## src/rtl/axis_rr_arbiter_pkg.sv

```systemverilog
// rtl/axis_rr_arbiter_pkg.sv - shared types, constants and round-robin pick helper
// Package axis_arb_pkg:
//   arb_state_t  arbiter FSM state (IDLE / LOCKED)
//   SKID_DEPTH   entries in the output skid stage
//   rr_pick()    first valid index at or after ptr, wrapping at n_ports
package axis_arb_pkg;

    typedef enum logic [0:0] {IDLE, LOCKED} arb_state_t;

    localparam int SKID_DEPTH = 2;

    // rr_pick works on a fixed-width request vector so that one function
    // serves every N_PORTS up to MAX_PORTS; unused upper bits are tied to 0.
    localparam int MAX_PORTS  = 16;
    localparam int PICK_IDX_W = 4;

    typedef struct packed {
        logic                  found;
        logic [PICK_IDX_W-1:0] idx;
    } rr_pick_t;

    function automatic rr_pick_t rr_pick(
        input logic [MAX_PORTS-1:0]  valid,
        input logic [PICK_IDX_W-1:0] ptr,
        input logic [PICK_IDX_W:0]   n_ports
    );
        rr_pick_t              res;
        logic [PICK_IDX_W:0]   k;
        res = '0;
        for (int i = 0; i < MAX_PORTS; i++) begin
            k = {1'b0, ptr} + (PICK_IDX_W+1)'(i);
            if (k >= n_ports) begin
                k = k - n_ports;
            end
            if (((PICK_IDX_W+1)'(i) < n_ports) && !res.found && valid[k[PICK_IDX_W-1:0]]) begin
                res.found = 1'b1;
                res.idx   = k[PICK_IDX_W-1:0];
            end
        end
        return res;
    endfunction

endpackage

```

## src/rtl/axis_rr_arbiter_if.sv

```systemverilog
// rtl/axis_rr_arbiter_if.sv - AXI-Stream N-to-1 arbiter bus bundle
// Signals:
//   s_axis_tdata/tvalid/tlast  N_PORTS packed sources into the arbiter
//   s_axis_tready              per-source ready from the arbiter
//   m_axis_tdata/tlast/tid/tvalid  arbitrated output stream
//   m_axis_tready              sink ready
// Modports: master = arbiter side, slave = surrounding sources and sink.
interface axis_rr_arbiter_if #(
    parameter int N_PORTS  = 4,
    parameter int WIDTH    = 8,
    parameter int ID_WIDTH = $clog2(N_PORTS)
);
    logic [N_PORTS*WIDTH-1:0] s_axis_tdata;
    logic [N_PORTS-1:0]       s_axis_tvalid;
    logic [N_PORTS-1:0]       s_axis_tlast;
    logic [N_PORTS-1:0]       s_axis_tready;
    logic [WIDTH-1:0]         m_axis_tdata;
    logic                     m_axis_tlast;
    logic [ID_WIDTH-1:0]      m_axis_tid;
    logic                     m_axis_tvalid;
    logic                     m_axis_tready;

    modport master (
        input  s_axis_tdata, s_axis_tvalid, s_axis_tlast, m_axis_tready,
        output s_axis_tready, m_axis_tdata, m_axis_tlast, m_axis_tid, m_axis_tvalid
    );

    modport slave (
        output s_axis_tdata, s_axis_tvalid, s_axis_tlast, m_axis_tready,
        input  s_axis_tready, m_axis_tdata, m_axis_tlast, m_axis_tid, m_axis_tvalid
    );
endinterface

```

## src/rtl/axis_rr_arbiter_skid.sv

```systemverilog
// rtl/axis_rr_arbiter_skid.sv - 2-entry registered skid stage (axis_skid_buffer)
// Ports:
//   clk, rstn                      clock, synchronous active-low reset
//   in_data/in_valid/in_ready      upstream handshake; in_ready is registered
//   out_data/out_valid/out_ready   downstream handshake, driven from registers
module axis_skid_buffer
    import axis_arb_pkg::*;
#(
    parameter int DATA_W = 8
) (
    input  logic              clk,
    input  logic              rstn,
    input  logic [DATA_W-1:0] in_data,
    input  logic              in_valid,
    output logic              in_ready,
    output logic [DATA_W-1:0] out_data,
    output logic              out_valid,
    input  logic              out_ready
);
    logic [DATA_W-1:0] mem [SKID_DEPTH];
    logic              rd_ptr;
    logic              wr_ptr;
    logic [1:0]        count;
    logic [1:0]        count_next;
    logic              push;
    logic              pop;

    assign push = in_valid && in_ready;
    assign pop  = out_valid && out_ready;

    always_comb begin
        count_next = count;
        if (push && !pop) begin
            count_next = count + 2'd1;
        end else if (!push && pop) begin
            count_next = count - 2'd1;
        end
    end

    // in_ready looks one cycle ahead: it is set from the occupancy after
    // this edge, so ready never depends combinationally on out_ready.
    always_ff @(posedge clk) begin
        if (!rstn) begin
            mem[0]   <= '0;
            mem[1]   <= '0;
            rd_ptr   <= 1'b0;
            wr_ptr   <= 1'b0;
            count    <= 2'd0;
            in_ready <= 1'b1;
        end else begin
            if (push) begin
                mem[wr_ptr] <= in_data;
                wr_ptr      <= ~wr_ptr;
            end
            if (pop) begin
                rd_ptr <= ~rd_ptr;
            end
            count    <= count_next;
            in_ready <= (count_next < 2'(SKID_DEPTH));
        end
    end

    assign out_valid = (count != 2'd0);
    assign out_data  = mem[rd_ptr];
endmodule

```

## src/rtl/axis_rr_arbiter.sv

```systemverilog
// rtl/axis_rr_arbiter.sv - packet-aware round-robin AXI-Stream N-to-1 arbiter
// Ports:
//   clk   clock
//   rstn  synchronous active-low reset
//   bus   axis_rr_arbiter_if.master: N_PORTS sources in, one stream out with tid
// Build option: AXIS_RR_ARBITER_PKT_LOCK_EN keeps the grant until tlast;
//   without it the arbiter re-arbitrates on every beat.
module axis_rr_arbiter
    import axis_arb_pkg::*;
#(
    parameter int N_PORTS  = 4,
    parameter int WIDTH    = 8,
    parameter int ID_WIDTH = $clog2(N_PORTS)
) (
    input logic               clk,
    input logic               rstn,
    axis_rr_arbiter_if.master bus
);
    localparam int DATA_W = ID_WIDTH + 1 + WIDTH;

    arb_state_t            state_q, state_d;
    logic [ID_WIDTH-1:0]   ptr_q, ptr_d;
    logic [ID_WIDTH-1:0]   grant;
    logic                  grant_valid;
    logic                  sel_valid;
    logic                  sel_last;
    logic [WIDTH-1:0]      sel_data;
    logic [N_PORTS-1:0]    tready_d;
    logic                  skid_in_valid;
    logic                  skid_in_ready;
    logic                  accept;
    logic [MAX_PORTS-1:0]  valid_ext;
    rr_pick_t              pick;
    logic [DATA_W-1:0]     skid_out_data;
`ifdef AXIS_RR_ARBITER_PKT_LOCK_EN
    logic [ID_WIDTH-1:0]   lock_q, lock_d;
`endif

    always_comb begin
        valid_ext              = '0;
        valid_ext[N_PORTS-1:0] = bus.s_axis_tvalid;
    end

    assign pick = rr_pick(valid_ext, PICK_IDX_W'(ptr_q), (PICK_IDX_W+1)'(N_PORTS));

    // Grant source: search result in IDLE, the held port while LOCKED.
    always_comb begin
        grant       = ID_WIDTH'(pick.idx);
        grant_valid = pick.found;
`ifdef AXIS_RR_ARBITER_PKT_LOCK_EN
        if (state_q == LOCKED) begin
            grant       = lock_q;
            grant_valid = 1'b1;
        end
`endif
    end

    always_comb begin
        sel_valid = 1'b0;
        sel_last  = 1'b0;
        sel_data  = '0;
        tready_d  = '0;
        for (int i = 0; i < N_PORTS; i++) begin
            if (grant == ID_WIDTH'(i)) begin
                sel_valid   = bus.s_axis_tvalid[i];
                sel_last    = bus.s_axis_tlast[i];
                sel_data    = bus.s_axis_tdata[i*WIDTH +: WIDTH];
                tready_d[i] = rstn && grant_valid && skid_in_ready;
            end
        end
    end

    assign bus.s_axis_tready = tready_d;
    assign skid_in_valid     = rstn && grant_valid && sel_valid;
    assign accept            = skid_in_valid && skid_in_ready;

    always_comb begin
        state_d = state_q;
        ptr_d   = ptr_q;
`ifdef AXIS_RR_ARBITER_PKT_LOCK_EN
        lock_d  = lock_q;
        if (accept) begin
            if (sel_last) begin
                state_d = IDLE;
                ptr_d   = (grant == ID_WIDTH'(N_PORTS-1)) ? '0 : grant + ID_WIDTH'(1);
            end else begin
                state_d = LOCKED;
                lock_d  = grant;
            end
        end
`else
        if (accept) begin
            ptr_d = (grant == ID_WIDTH'(N_PORTS-1)) ? '0 : grant + ID_WIDTH'(1);
        end
`endif
    end

    always_ff @(posedge clk) begin
        if (!rstn) begin
            state_q <= IDLE;
            ptr_q   <= '0;
`ifdef AXIS_RR_ARBITER_PKT_LOCK_EN
            lock_q  <= '0;
`endif
        end else begin
            state_q <= state_d;
            ptr_q   <= ptr_d;
`ifdef AXIS_RR_ARBITER_PKT_LOCK_EN
            lock_q  <= lock_d;
`endif
        end
    end

    axis_skid_buffer #(.DATA_W(DATA_W)) u_skid (
        .clk       (clk),
        .rstn      (rstn),
        .in_data   ({grant, sel_last, sel_data}),
        .in_valid  (skid_in_valid),
        .in_ready  (skid_in_ready),
        .out_data  (skid_out_data),
        .out_valid (bus.m_axis_tvalid),
        .out_ready (bus.m_axis_tready)
    );

    assign {bus.m_axis_tid, bus.m_axis_tlast, bus.m_axis_tdata} = skid_out_data;
endmodule

```

## src/flat_wrapper.sv

```systemverilog
// flat-port wrapper written by rule: the top's interface ports become plain ports
module axis_rr_arbiter_flat import axis_arb_pkg::*;
#(
    parameter int N_PORTS  = 4,
    parameter int WIDTH    = 8,
    parameter int ID_WIDTH = $clog2(N_PORTS)
)
  (clk, rstn, bus_s_axis_tdata, bus_s_axis_tvalid, bus_s_axis_tlast, bus_m_axis_tready, bus_s_axis_tready, bus_m_axis_tdata, bus_m_axis_tlast, bus_m_axis_tid, bus_m_axis_tvalid);
  axis_rr_arbiter_if #(.N_PORTS(N_PORTS), .WIDTH(WIDTH), .ID_WIDTH(ID_WIDTH)) bus_i ();
  input logic clk;
  input logic rstn;
  input wire logic [$bits(bus_i.s_axis_tdata)-1:0] bus_s_axis_tdata;
  input wire logic [$bits(bus_i.s_axis_tvalid)-1:0] bus_s_axis_tvalid;
  input wire logic [$bits(bus_i.s_axis_tlast)-1:0] bus_s_axis_tlast;
  input wire logic [$bits(bus_i.m_axis_tready)-1:0] bus_m_axis_tready;
  output wire logic [$bits(bus_i.s_axis_tready)-1:0] bus_s_axis_tready;
  output wire logic [$bits(bus_i.m_axis_tdata)-1:0] bus_m_axis_tdata;
  output wire logic [$bits(bus_i.m_axis_tlast)-1:0] bus_m_axis_tlast;
  output wire logic [$bits(bus_i.m_axis_tid)-1:0] bus_m_axis_tid;
  output wire logic [$bits(bus_i.m_axis_tvalid)-1:0] bus_m_axis_tvalid;
  assign bus_i.s_axis_tdata = bus_s_axis_tdata;
  assign bus_i.s_axis_tvalid = bus_s_axis_tvalid;
  assign bus_i.s_axis_tlast = bus_s_axis_tlast;
  assign bus_i.m_axis_tready = bus_m_axis_tready;
  assign bus_s_axis_tready = bus_i.s_axis_tready;
  assign bus_m_axis_tdata = bus_i.m_axis_tdata;
  assign bus_m_axis_tlast = bus_i.m_axis_tlast;
  assign bus_m_axis_tid = bus_i.m_axis_tid;
  assign bus_m_axis_tvalid = bus_i.m_axis_tvalid;
  axis_rr_arbiter #(.N_PORTS(N_PORTS), .WIDTH(WIDTH), .ID_WIDTH(ID_WIDTH)) u_core (.clk(clk), .rstn(rstn), .bus(bus_i));
endmodule
```

## config.mk

```make
export PLATFORM = asap7
export DESIGN_NAME = axis_rr_arbiter_flat
export DESIGN_NICKNAME = d
export VERILOG_FILES = /design/src/rtl/axis_rr_arbiter_pkg.sv /design/src/rtl/axis_rr_arbiter_if.sv /design/src/rtl/axis_rr_arbiter_skid.sv /design/src/rtl/axis_rr_arbiter.sv /design/src/flat_wrapper.sv
export SDC_FILE = /design/constraint.sdc
export NUM_CORES = 1
export LEC_CHECK = 0
export BUFFER_PORTS_ARGS = -buffer_cell BUFx2_ASAP7_75t_R
export CAP_MARGIN = 20
export CORE_MARGIN = 0.75
export CORE_UTILIZATION = 25
export CORNER = WC
export CTS_BUF_LIST = BUFx16f_ASAP7_75t_R
export DETAILED_ROUTE_END_ITERATION = 7
export GPL_TIMING_DRIVEN = 0
export SYNTH_ARGS = -nofsm -noshare
export SYNTH_HDL_FRONTEND = slang
export SYNTH_SLANG_ARGS = --single-unit
```

## constraint.sdc

```tcl
# times in ps, capacitances in fF
create_clock -name clk -period 455 [get_ports clk]
set_clock_uncertainty 5 [all_clocks]
set_input_delay 91 -clock clk [delete_from_list [all_inputs] [get_ports clk]]
set_output_delay 91 -clock clk [all_outputs]
set_load 0.5 [all_outputs]
```

==> impl_results.md, run 1 <==
* Status: complete, but fails checks
* Failing checks: negative setup slack
* DIE HEIGHT at 11.9 um
* Most frequent cells in the layout: BUFx2 (72), DFFHQNx1 (30), AO21x1 (26)
* Highest routed layer: M5
* I/O pin cnt at 59
* DR WL/cell at 1.73 um
* Worst-Skew Late Latency at 55 ps
* Share of the synthesized area in the top cell type at 32.3%
* Wire length on M2 at 250 um
* CP max stage cell: DFFHQNx1
* Starting Density at 25.5%
* Die W at 11.9 um
* Remaining antenna violation count after routing at 0
* Core area at 106 um^2
* Syn Nets at 260
* F_max at 2200 MHz
* Most common cell after layout, fill and taps aside: BUFx2
* Max incr delay on CP at 97 ps
* Slew Viols, Final at 0
* CTS tree: done
* Residual DRC at 0
* Final setup TNS at -0.0145 ps
* Clock slew at reported path FFs at 13 ps
* Final critical-path required period at 455 ps
* Least-Margin Pin Slew at 100 ps
* Reg2reg start: u_core.ptr_q[1]
* Worst min-delay path class: register to register
* Buf+Inv Stages, Crit Path at 4
* Startpoint class of the critical path: register
* Placer Congestion at 0.556
* Post-route worst setup slack at -0.0145 ps
* # hold bufs at CTS at 0
* Compound-Gate Fraction of Synth Area at 35.6%
* Post-synth top area cell: DFFHQNx1
* Fin util at 34.1%
* Hold path cells at 1
* Final setup fails at 1
* First-pass GRT wire length at 1.00 mm
* Synthesis-stage register bit count at 30
* Kind of critical path: register to output port
* RSZ-0062 raised after global routing: yes
* Critical Path Most Common Cell: BUFx3
* Cell Area, Synth at 27.1 um^2
* Pre-antenna DRT Iters at 4
* Largest net degree at the start of global routing at 11
* Area grow syn2layout at 34.0%
* Max clock buf depth at 2
* DR WL M4 at 48 um
* Total GRT Usage at 5.69%
* DP HPWL at 491 um
* Worst slew margin at 68.6%
* Placed cells at 350
* LEAKAGE at 428 nW
* Largest family of logic cells by synthesized area: compound AO/OA/AOI/OAI gates
* Core Rows at 38
* WP depth at 7
* Final hold slack at 75.1 ps
* Crit end category: output port
* Vias at 2283
* M3 routed WL at 309 um
* Nets at 336
* Die area at 142 um^2
* Crit path max-delay family: buffers and inverters
* Post-Synthesis Cells at 217
* Port bufs at 57
* Vias in the first global route at 2254
* Crit share post-route at 100%
* Overflow left after global routing at 0
* Power Dens Cells at 7370 nW/um^2
* Distinct cells, synth at 27
* Design Power at 0.000268 W
* CP Max Fanout at 9
* Crit path DAT at 359 ps
* Simple-Gate Fraction of Synth Area at 20.1%
* Non-Filler Instances at 370
* DR iter-0 viols at 49
* Clock buffer count from CTS at 5
* Vias per Instance at 6.17
* Sequential fraction of the synthesis area at 32.3%
* Xor/xnor share of the synthesized area at 2.37%
* R2R cell count at 7
* Crit-path cells: BUFx3 -> NAND2x1 -> OAI21x1 -> BUFx6f -> OR3x1 -> INVx1 -> BUFx3
* Share of cells above drive strength 1 at 48.6%
* Final hold vios at 0
* Max Cap Viol at 0
* Hold Crit Start: u_core.u_skid.mem[1][10]
* H-tree Lvls at 2
* Adder-cell share of the synthesized area at 0%
* Synth Warn # at 1
* Synth top area cells: DFFHQNx1 (32%), AO221x1 (9.1%), OA211x2 (8.6%)
* Worst vdd ir at 0.00301 V
* CTS Root Cell: BUFx16f
* Worst Path Required at 359 ps
* Avg Inst Size Synth at 0.125 um^2
* DRT Wirelength at 640 um
* Antenna cells at 0
* Crit path from: u_core.ptr_q[1]
* Clock net sink count at 30
state kept, by name, indices dropped and copies added, names as in the netlist, named ones only:
signal and flops:
u_core.u_skid.count 2, u_core.u_skid.mem 22, u_core.ptr_q 2, u_core.u_skid.wr_ptr 1, u_core.u_skid.rd_ptr 1, u_core.u_skid.in_ready 1
per-stage QoR:
step	setup slack (ps)	instance area, um^2
4_1_cts	-10.2	35.9
3_5_place_dp	-50.7	33.5
3_3_place_gp	-51.6	33.5
2_1_floorplan	28.0	27.1
5_1_grt	-16.0	36.3
6_report	-0.0145	36.3
routing by layer:
layer	GRT usage (%)	up-vias
M7	0	-
M6	0	0
M5	2.34	0
M4	1.79	50
M3	11.3	134
M2	12.4	1175
M1	-	924
final timing paths:
kind         slack, ps                  endpoint
max              -0.01      bus_s_axis_tready[2]
min                 75  u_core.u_skid.mem[1][10]
max reg2reg         29   u_core.u_skid.mem[1][7]
min reg2reg         75  u_core.u_skid.mem[1][10]
area by class of cell:
cell class / count / area (um^2)
well taps: 76 / 2.22
flip-flops and latches: 30 / 8.75
repair buffers: 70 / 5.18
clock inverters: 3 / 0.160
multi-input cells: 150 / 15.7
fillers: 574 / 70.1
clock buffers: 5 / 1.60
plain buffers: 15 / 1.74
inverters: 21 / 0.948
cell families after synthesis:
| family | Yosys count |
|---|---|
| buf+inv | 37 |
| compound gates | 85 |
| simple gates | 61 |
| xor+xnor | 4 |
| flops | 30 |
power by group:
part / internal [W] / total, W / leakage, nW / switching, W
combinational: 0.0000560 / 0.0000947 / 308 / 0.0000384
sequential: 0.0000781 / 0.0000861 / 82.7 / 0.00000788
clock: 0.0000602 / 0.0000869 / 37.1 / 0.0000267
cell usage after synthesis:
master	instances
DFFHQNx1	30
AO221x2	2
OAI22x1	2
BUFx8	1
XNOR2x2	3
OA211x2	20
AND3x1	6
AO21x1	26
OA21x2	12
INVx1	21
BUFx3	3
BUFx6f	3
OR4x1	1
NOR2x1	22
BUFx2	8
AOI21x1	1
OAI21x1	4
XOR2x2	1
AND3x2	1
NAND2x1	17
BUFx12f	1
AND2x2	9
AO221x1	17
NAND3x1	1
AO22x1	1
OR3x1	3
OR2x2	1
what timing repair did:
action                     CTS  global route
pin swaps                    3             3
setup buffers                6             7
setup endpoints to repair    4             4
resized for setup           11             2
Power figures use the tool's default switching activity.
==> run 2, diff against run 1 <==
- REMOVE_ABC_BUFFERS: not set -> 1
==> impl_results.md, run 2 (synthesis gave the netlist of run 1 again) <==
* F_max at 2140 MHz (-2.8%)
* Worst Path Required at 359 ps (about the same)
* Crit-path cells: OAI21x1 -> AO221x2 -> OAI21x1 -> BUFx3 -> AND3x1 -> BUFx3
* DRT Wirelength at 727 um (+14%)
* Overflow left after global routing at 0 (unchanged)
* Largest net degree at the start of global routing at 23 (+12)
* Final hold vios at 0 (unchanged)
* Die W at 11.9 um (unchanged)
* DR iter-0 viols at 35 (-29%)
* Top Registers: u_core.u_skid.mem x22, u_core.ptr_q x2, u_core.u_skid.count x2
* Slew Viols, Final at 0 (unchanged)
* Placer Congestion at 0.513 (-7.7%)
* Clock slew at reported path FFs at 14 ps (about the same)
* Residual DRC at 0 (unchanged)
* Starting Density at 25.5% (unchanged)
* Max reg flops at 22 (unchanged)
* Worst-Skew Late Latency at 54 ps (about the same)
* WP depth at 6 (-1)
* Pre-antenna DRT Iters at 4 (unchanged)
* Max Cap Viol at 0 (unchanged)
* LEAKAGE at 404 nW (-5.5%)
* CP Max Fanout at 4 (-5)
* Die area at 142 um^2 (unchanged)
* Hold path cells at 1 (unchanged)
* H-tree Lvls at 2 (unchanged)
* Worst vdd ir at 0.00273 V (-9.3%)
* Worst min-delay path class: register to register
* Least-Margin Pin Slew at 189 ps (+88.2 ps)
* FF+latch area at 8.76 um^2 (+0.17%)
* Startpoint class of the critical path: register
* DR WL M4 at 83 um (+73%)
* Post-route worst setup slack at -13.1 ps (-13.1 ps)
* RSZ-0062 raised after global routing: yes
* Crit path DAT at 372 ps (+13 ps)
* Most frequent cells in the layout: BUFx2 (62), DFFHQNx1 (29), AO21x1 (26)
* Vias in the first global route at 2163 (-4.0%)
* Share of cells above drive strength 1 at 45.9% (-2.7 points)
* Max incr delay on CP at 97 ps (about the same)
* Reg with most FFs: u_core.u_skid.mem
* Core area at 106 um^2 (unchanged)
* Crit path max-delay family: compound AO/OA/AOI/OAI gates
* Post-DP Area at 31.8 um^2 (-4.9%)
* Design Area, Final at 35.2 um^2 (-3.0%)
* Kind of critical path: register to output port
* Final setup fails at 2 (+1)
* Nets at 323 (-3.9%)
* Vias at 2342 (+2.6%)
* DR WL/cell at 2.04 um (+18%)
* Max clock buf depth at 2 (unchanged)
* Final-layout fill cell count at 537 (-6.4%)
* Status: complete, but fails checks
* First-pass GRT wire length at 1.08 mm (+7.1%)
* Clock net sink count at 30 (unchanged)
* Antenna cells at 0 (unchanged)
* Crit share post-route at 103% (+2.9 points)
* Clock buffer count from CTS at 5 (unchanged)
* DIE HEIGHT at 11.9 um (unchanged)
* Port bufs at 58 (+1.8%)
* Core Rows at 38 (unchanged)
* Power Dens Cells at 7820 nW/um^2 (+6.1%)
* # hold bufs at CTS at 0 (unchanged)
* Wire length on M2 at 299 um (+20%)
* Total GRT Usage at 6.33% (+0.64 points)
* M3 routed WL at 310 um (+0.32%)
* Multi-input gate area at 16.2 um^2 (+3.2%)
* Area grow syn2layout at 30.0%
* CTS tree: done
* Failing checks: negative setup slack
* Crit end category: output port
* CTS Root Cell: BUFx16f
* Placed cells at 335 (-4.3%)
* Remaining antenna violation count after routing at 0 (unchanged)
* Non-Filler Instances at 357 (-3.5%)
* I/O pin cnt at 59 (unchanged)
* R2R cell count at 7 (unchanged)
* Most common cell after layout, fill and taps aside: BUFx2
* Worst slew margin at 41.1% (-28 points)
* Vias per Instance at 6.56 (+6.3%)
* Buf+Inv Stages, Crit Path at 2 (-2)
* Final critical-path required period at 468 ps (+13.1 ps)
* CP max stage cell: DFFHQNx1
* DP HPWL at 449 um (-8.5%)
## run 2: path summary, 6_finish.rpt
kind                                                from                        to  slack (ps)
worst min register to register  u_core.u_skid.mem[1][10]  u_core.u_skid.mem[1][10]          74
worst max register to register           u_core.ptr_q[1]   u_core.u_skid.mem[0][2]          30
worst min-delay path            u_core.u_skid.mem[1][10]  u_core.u_skid.mem[1][10]          74
worst max-delay path                     u_core.ptr_q[1]      bus_s_axis_tready[1]         -13
## run 2: per-stage QoR
| stage | TNS (ps) | hold slack (ps) | worst slack (ps) | utilization [%] | total power [W] |
|---|---|---|---|---|---|
| 2_1_floorplan | -94.9 | 70.8 | -37.7 | - | 0.000148 |
| 3_3_place_gp | -2733 | 73.9 | -179 | 29.9 | 0.000171 |
| 3_5_place_dp | -2912 | 73.3 | -185 | 29.9 | 0.000172 |
| 4_1_cts | -25.6 | 74.5 | -13.3 | 33.1 | 0.000277 |
| 5_1_grt | -57.9 | 78.1 | -22.6 | 33.1 | 0.000284 |
| 6_report | -25.8 | 73.5 | -13.1 | 33.1 | 0.000275 |
## run 2: repair_timing
item                                    CTS  global route
pin swaps                                 2             0
setup buffers                            10             0
resized for setup                         8             1
gates cloned                              4             0
endpoints found under the setup margin   36             4
## run 2: per-layer routing
metal  GRT usage [%]  up-vias  part of all wire [%]
M7                 0        -                     0
M6                 0        0                     0
M5              1.98        0                   4.5
M4              2.69       39                    11
M3              11.4      163                    43
M2              15.0     1231                    41
M1                 -      909                     -
## run 2: power by group
part           switching [W]  internal, W  leakage [nW]
logic              0.0000356    0.0000503           277
clock network      0.0000287    0.0000716          43.8
registers          0.0000106    0.0000782          83.2
## run 2: final cells by class
| class | count | share of cell area (%) |
|---|---|---|
| clock inverter | 2 | 0.331 |
| tap | 76 | 6.29 |
| clock buffer | 6 | 5.46 |
| sequential | 30 | 24.9 |
| timing repair buffer | 68 | 14.3 |
| multi-input combinational | 154 | 46.1 |
| inverter | 21 | 2.61 |
==> run 3, diff against run 2 <==
- CORE_MARGIN: 0.75 -> not set
- clock period: 455 -> 480 ps (I/O delays scaled with it)
==> impl_results.md, run 3 (synthesis gave the netlist of run 1 again) <==
* Clock slew at reported path FFs at 13 ps (about the same)
* Placed cells at 335 (unchanged)
* Die area at 154 um^2 (+8.6%)
* Internal power at 0.000181 W (-9.8%)
* Overflow left after global routing at 0 (unchanged)
* Final setup fails at 0 (-2)
* Final critical-path required period at 478 ps
* CP Max Fanout at 5 (+1)
* Max clock buf depth at 2 (unchanged)
* Worst slew margin at 42.7% (+1.6 points)
* FF-to-FF setup slack at 31 ps (about the same)
* Total GRT Usage at 5.82% (-0.51 points)
* Most frequent cells in the layout: BUFx2 (67), DFFHQNx1 (30), AO21x1 (26)
* FF-to-FF End: u_core.u_skid.mem[1][4]
* Area grow syn2layout at 30.3%
* DIE HEIGHT at 12.4 um (+4.2%)
* Reg2reg start: u_core.ptr_q[1]
* F_max at 2090 MHz
* Seq pwr share at 32.7% (+0.4 points)
* Die W at 12.4 um (+4.2%)
* Residual DRC at 0 (unchanged)
* CTS tree: done
* Largest net degree at the start of global routing at 23 (unchanged)
* Clock net sink count at 30 (unchanged)
* Hold Crit Start: u_core.u_skid.mem[1][10]
* Antenna cells at 0 (unchanged)
* Psw at 0.0000709 W (-5.4%)
* Power Dens Cells at 7130 nW/um^2 (-8.8%)
* Least-Margin Pin Slew at 183 ps (-5.17 ps)
* Starting Density at 25.5% (unchanged)
* Non-Filler Instances at 361 (+1.1%)
* Most common cell after layout, fill and taps aside: BUFx2
* Kind of critical path: register to output port
* Slew Viols, Final at 0 (unchanged)
* Clock buffer count from CTS at 5 (unchanged)
* Crit path DAT at 377 ps (+5 ps)
* RSZ-0062 raised after global routing: yes
* DR WL/cell at 2.05 um (+0.80%)
* Max Cap Viol at 0 (unchanged)
* First-pass GRT wire length at 1.10 mm (+2.3%)
* Max reg flops at 22 (unchanged)
* Placer Congestion at 0.520 (+1.2%)
* I/O pin cnt at 59 (unchanged)
* Vias per Instance at 6.71 (+2.2%)
* CTS Root Cell: BUFx16f
* Nets at 327 (+1.2%)
* R2R cell count at 6 (-1)
* Crit share post-route at 99.5%
* DR iter-0 viols at 32 (-8.6%)
* Pre-CTS setup slack at -180 ps (+4.91 ps)
* Hold path cells at 1 (unchanged)
* Worst Path Required at 379 ps (+20 ps)
* Port bufs at 58 (unchanged)
* Top Registers: u_core.u_skid.mem x22, u_core.ptr_q x2, u_core.u_skid.count x2
* DP HPWL at 468 um (+4.3%)
* Worst vdd ir at 0.00294 V (+7.7%)
* Vias at 2421 (+3.4%)
* Clk pwr share at 33.1% (-3.3 points)
* Vias in the first global route at 2174 (+0.51%)
* Core area at 106 um^2 (unchanged)
* Worst-Skew Late Latency at 54 ps (about the same)
* # hold bufs at CTS at 0 (unchanged)
* Startpoint class of the critical path: register
* Switch share at 28.1% (+0.94 points)
* Pre-antenna DRT Iters at 4 (unchanged)
* Status: finished clean
* Final hold vios at 0 (unchanged)
* Worst Hold End: u_core.u_skid.mem[1][10]
* Share of cells above drive strength 1 at 46.0% (+0.057 points)
* H-tree Lvls at 2 (unchanged)
* Reg with most FFs: u_core.u_skid.mem
* DRT Wirelength at 741 um (+1.9%)
* Core Rows at 38 (unchanged)
* Remaining antenna violation count after routing at 0 (unchanged)
* LEAKAGE at 404 nW (-0.19%)
* Fin util at 33.2% (+0.096 points)
* Post-route worst setup slack at 2.33 ps (+15.5 ps)
* Final setup TNS at 0 ps (+25.8 ps)
* Worst min-delay path class: register to register
* Crit end category: output port
* Combinational Power Share at 34.2% (+2.9 points)
[run 3: final cells by class]
type / instances / area, um^2
Fill cell: 545 / 71.0
Multi-Input combinational cell: 154 / 16.2
Sequential cell: 30 / 8.75
Timing Repair Buffer: 72 / 5.44
Tap cell: 76 / 2.22
Clock buffer: 5 / 1.60
Inverter: 21 / 0.919
Clock inverter: 3 / 0.160
[run 3: worst max-delay path by stage]
stage,startpoint,to,slack [ps]
3_5_place_dp,bus_s_axis_tvalid[3],bus_s_axis_tready[0],-180
6_report,u_core.ptr_q[1],bus_s_axis_tready[0],2
2_1_floorplan,bus_s_axis_tvalid[3],bus_s_axis_tready[0],-23
5_1_grt,u_core.ptr_q[1],bus_s_axis_tready[0],-9
3_3_place_gp,bus_s_axis_tvalid[3],bus_s_axis_tready[0],-167
4_1_cts,u_core.ptr_q[1],bus_s_axis_tready[0],4
[run 3: timing repair]
action / in CTS / in global routing
gates resized for setup: 3 / 1
gates cloned: 4 / 0
hold endpoints to repair: 0 / 0
pin swaps: 3 / 1
setup endpoints to repair: 24 / 1
setup buffers: 11 / 2
[run 3: through the flow]
stage | power, W | hold WS [ps] | instance area [um^2]
floorplan | 0.000140 | 70.8 | 25.4
global placement | 0.000163 | 73.3 | 31.8
global route | 0.000260 | 75.7 | 35.3
CTS | 0.000251 | 74.1 | 34.9
finish | 0.000252 | 73.4 | 35.3
detailed placement | 0.000163 | 72.9 | 31.8
[run 3: power groups by stage]
stage                logic, W  registers (W)  clock network [W]
CTS                 0.0000827      0.0000845          0.0000837
finish              0.0000860      0.0000824          0.0000834
floorplan           0.0000556      0.0000844                  0
global placement    0.0000769      0.0000857                  0
global route        0.0000909      0.0000830          0.0000858
detailed placement  0.0000775      0.0000857                  0
[run 3: critical path, stage by stage, from the launching register on]
cell and delay (ps):
DFFHQNx1 98, BUFx3 42, AO21x2 44, OAI21x1 43, INVx1 33, AND3x1 33
BUFx3 27
[run 3: routing by layer]
| metal | wire length, um | GRT usage, % | vias up |
|---|---|---|---|
| M5 | 34 | 2.01 | 0 |
| M2 | 292 | 13.5 | 1318 |
| M4 | 89 | 2.16 | 30 |
| M3 | 326 | 10.9 | 156 |
| M6 | 0 | 0 | 0 |
| M1 | - | - | 917 |
| M7 | 0 | 0 | - |
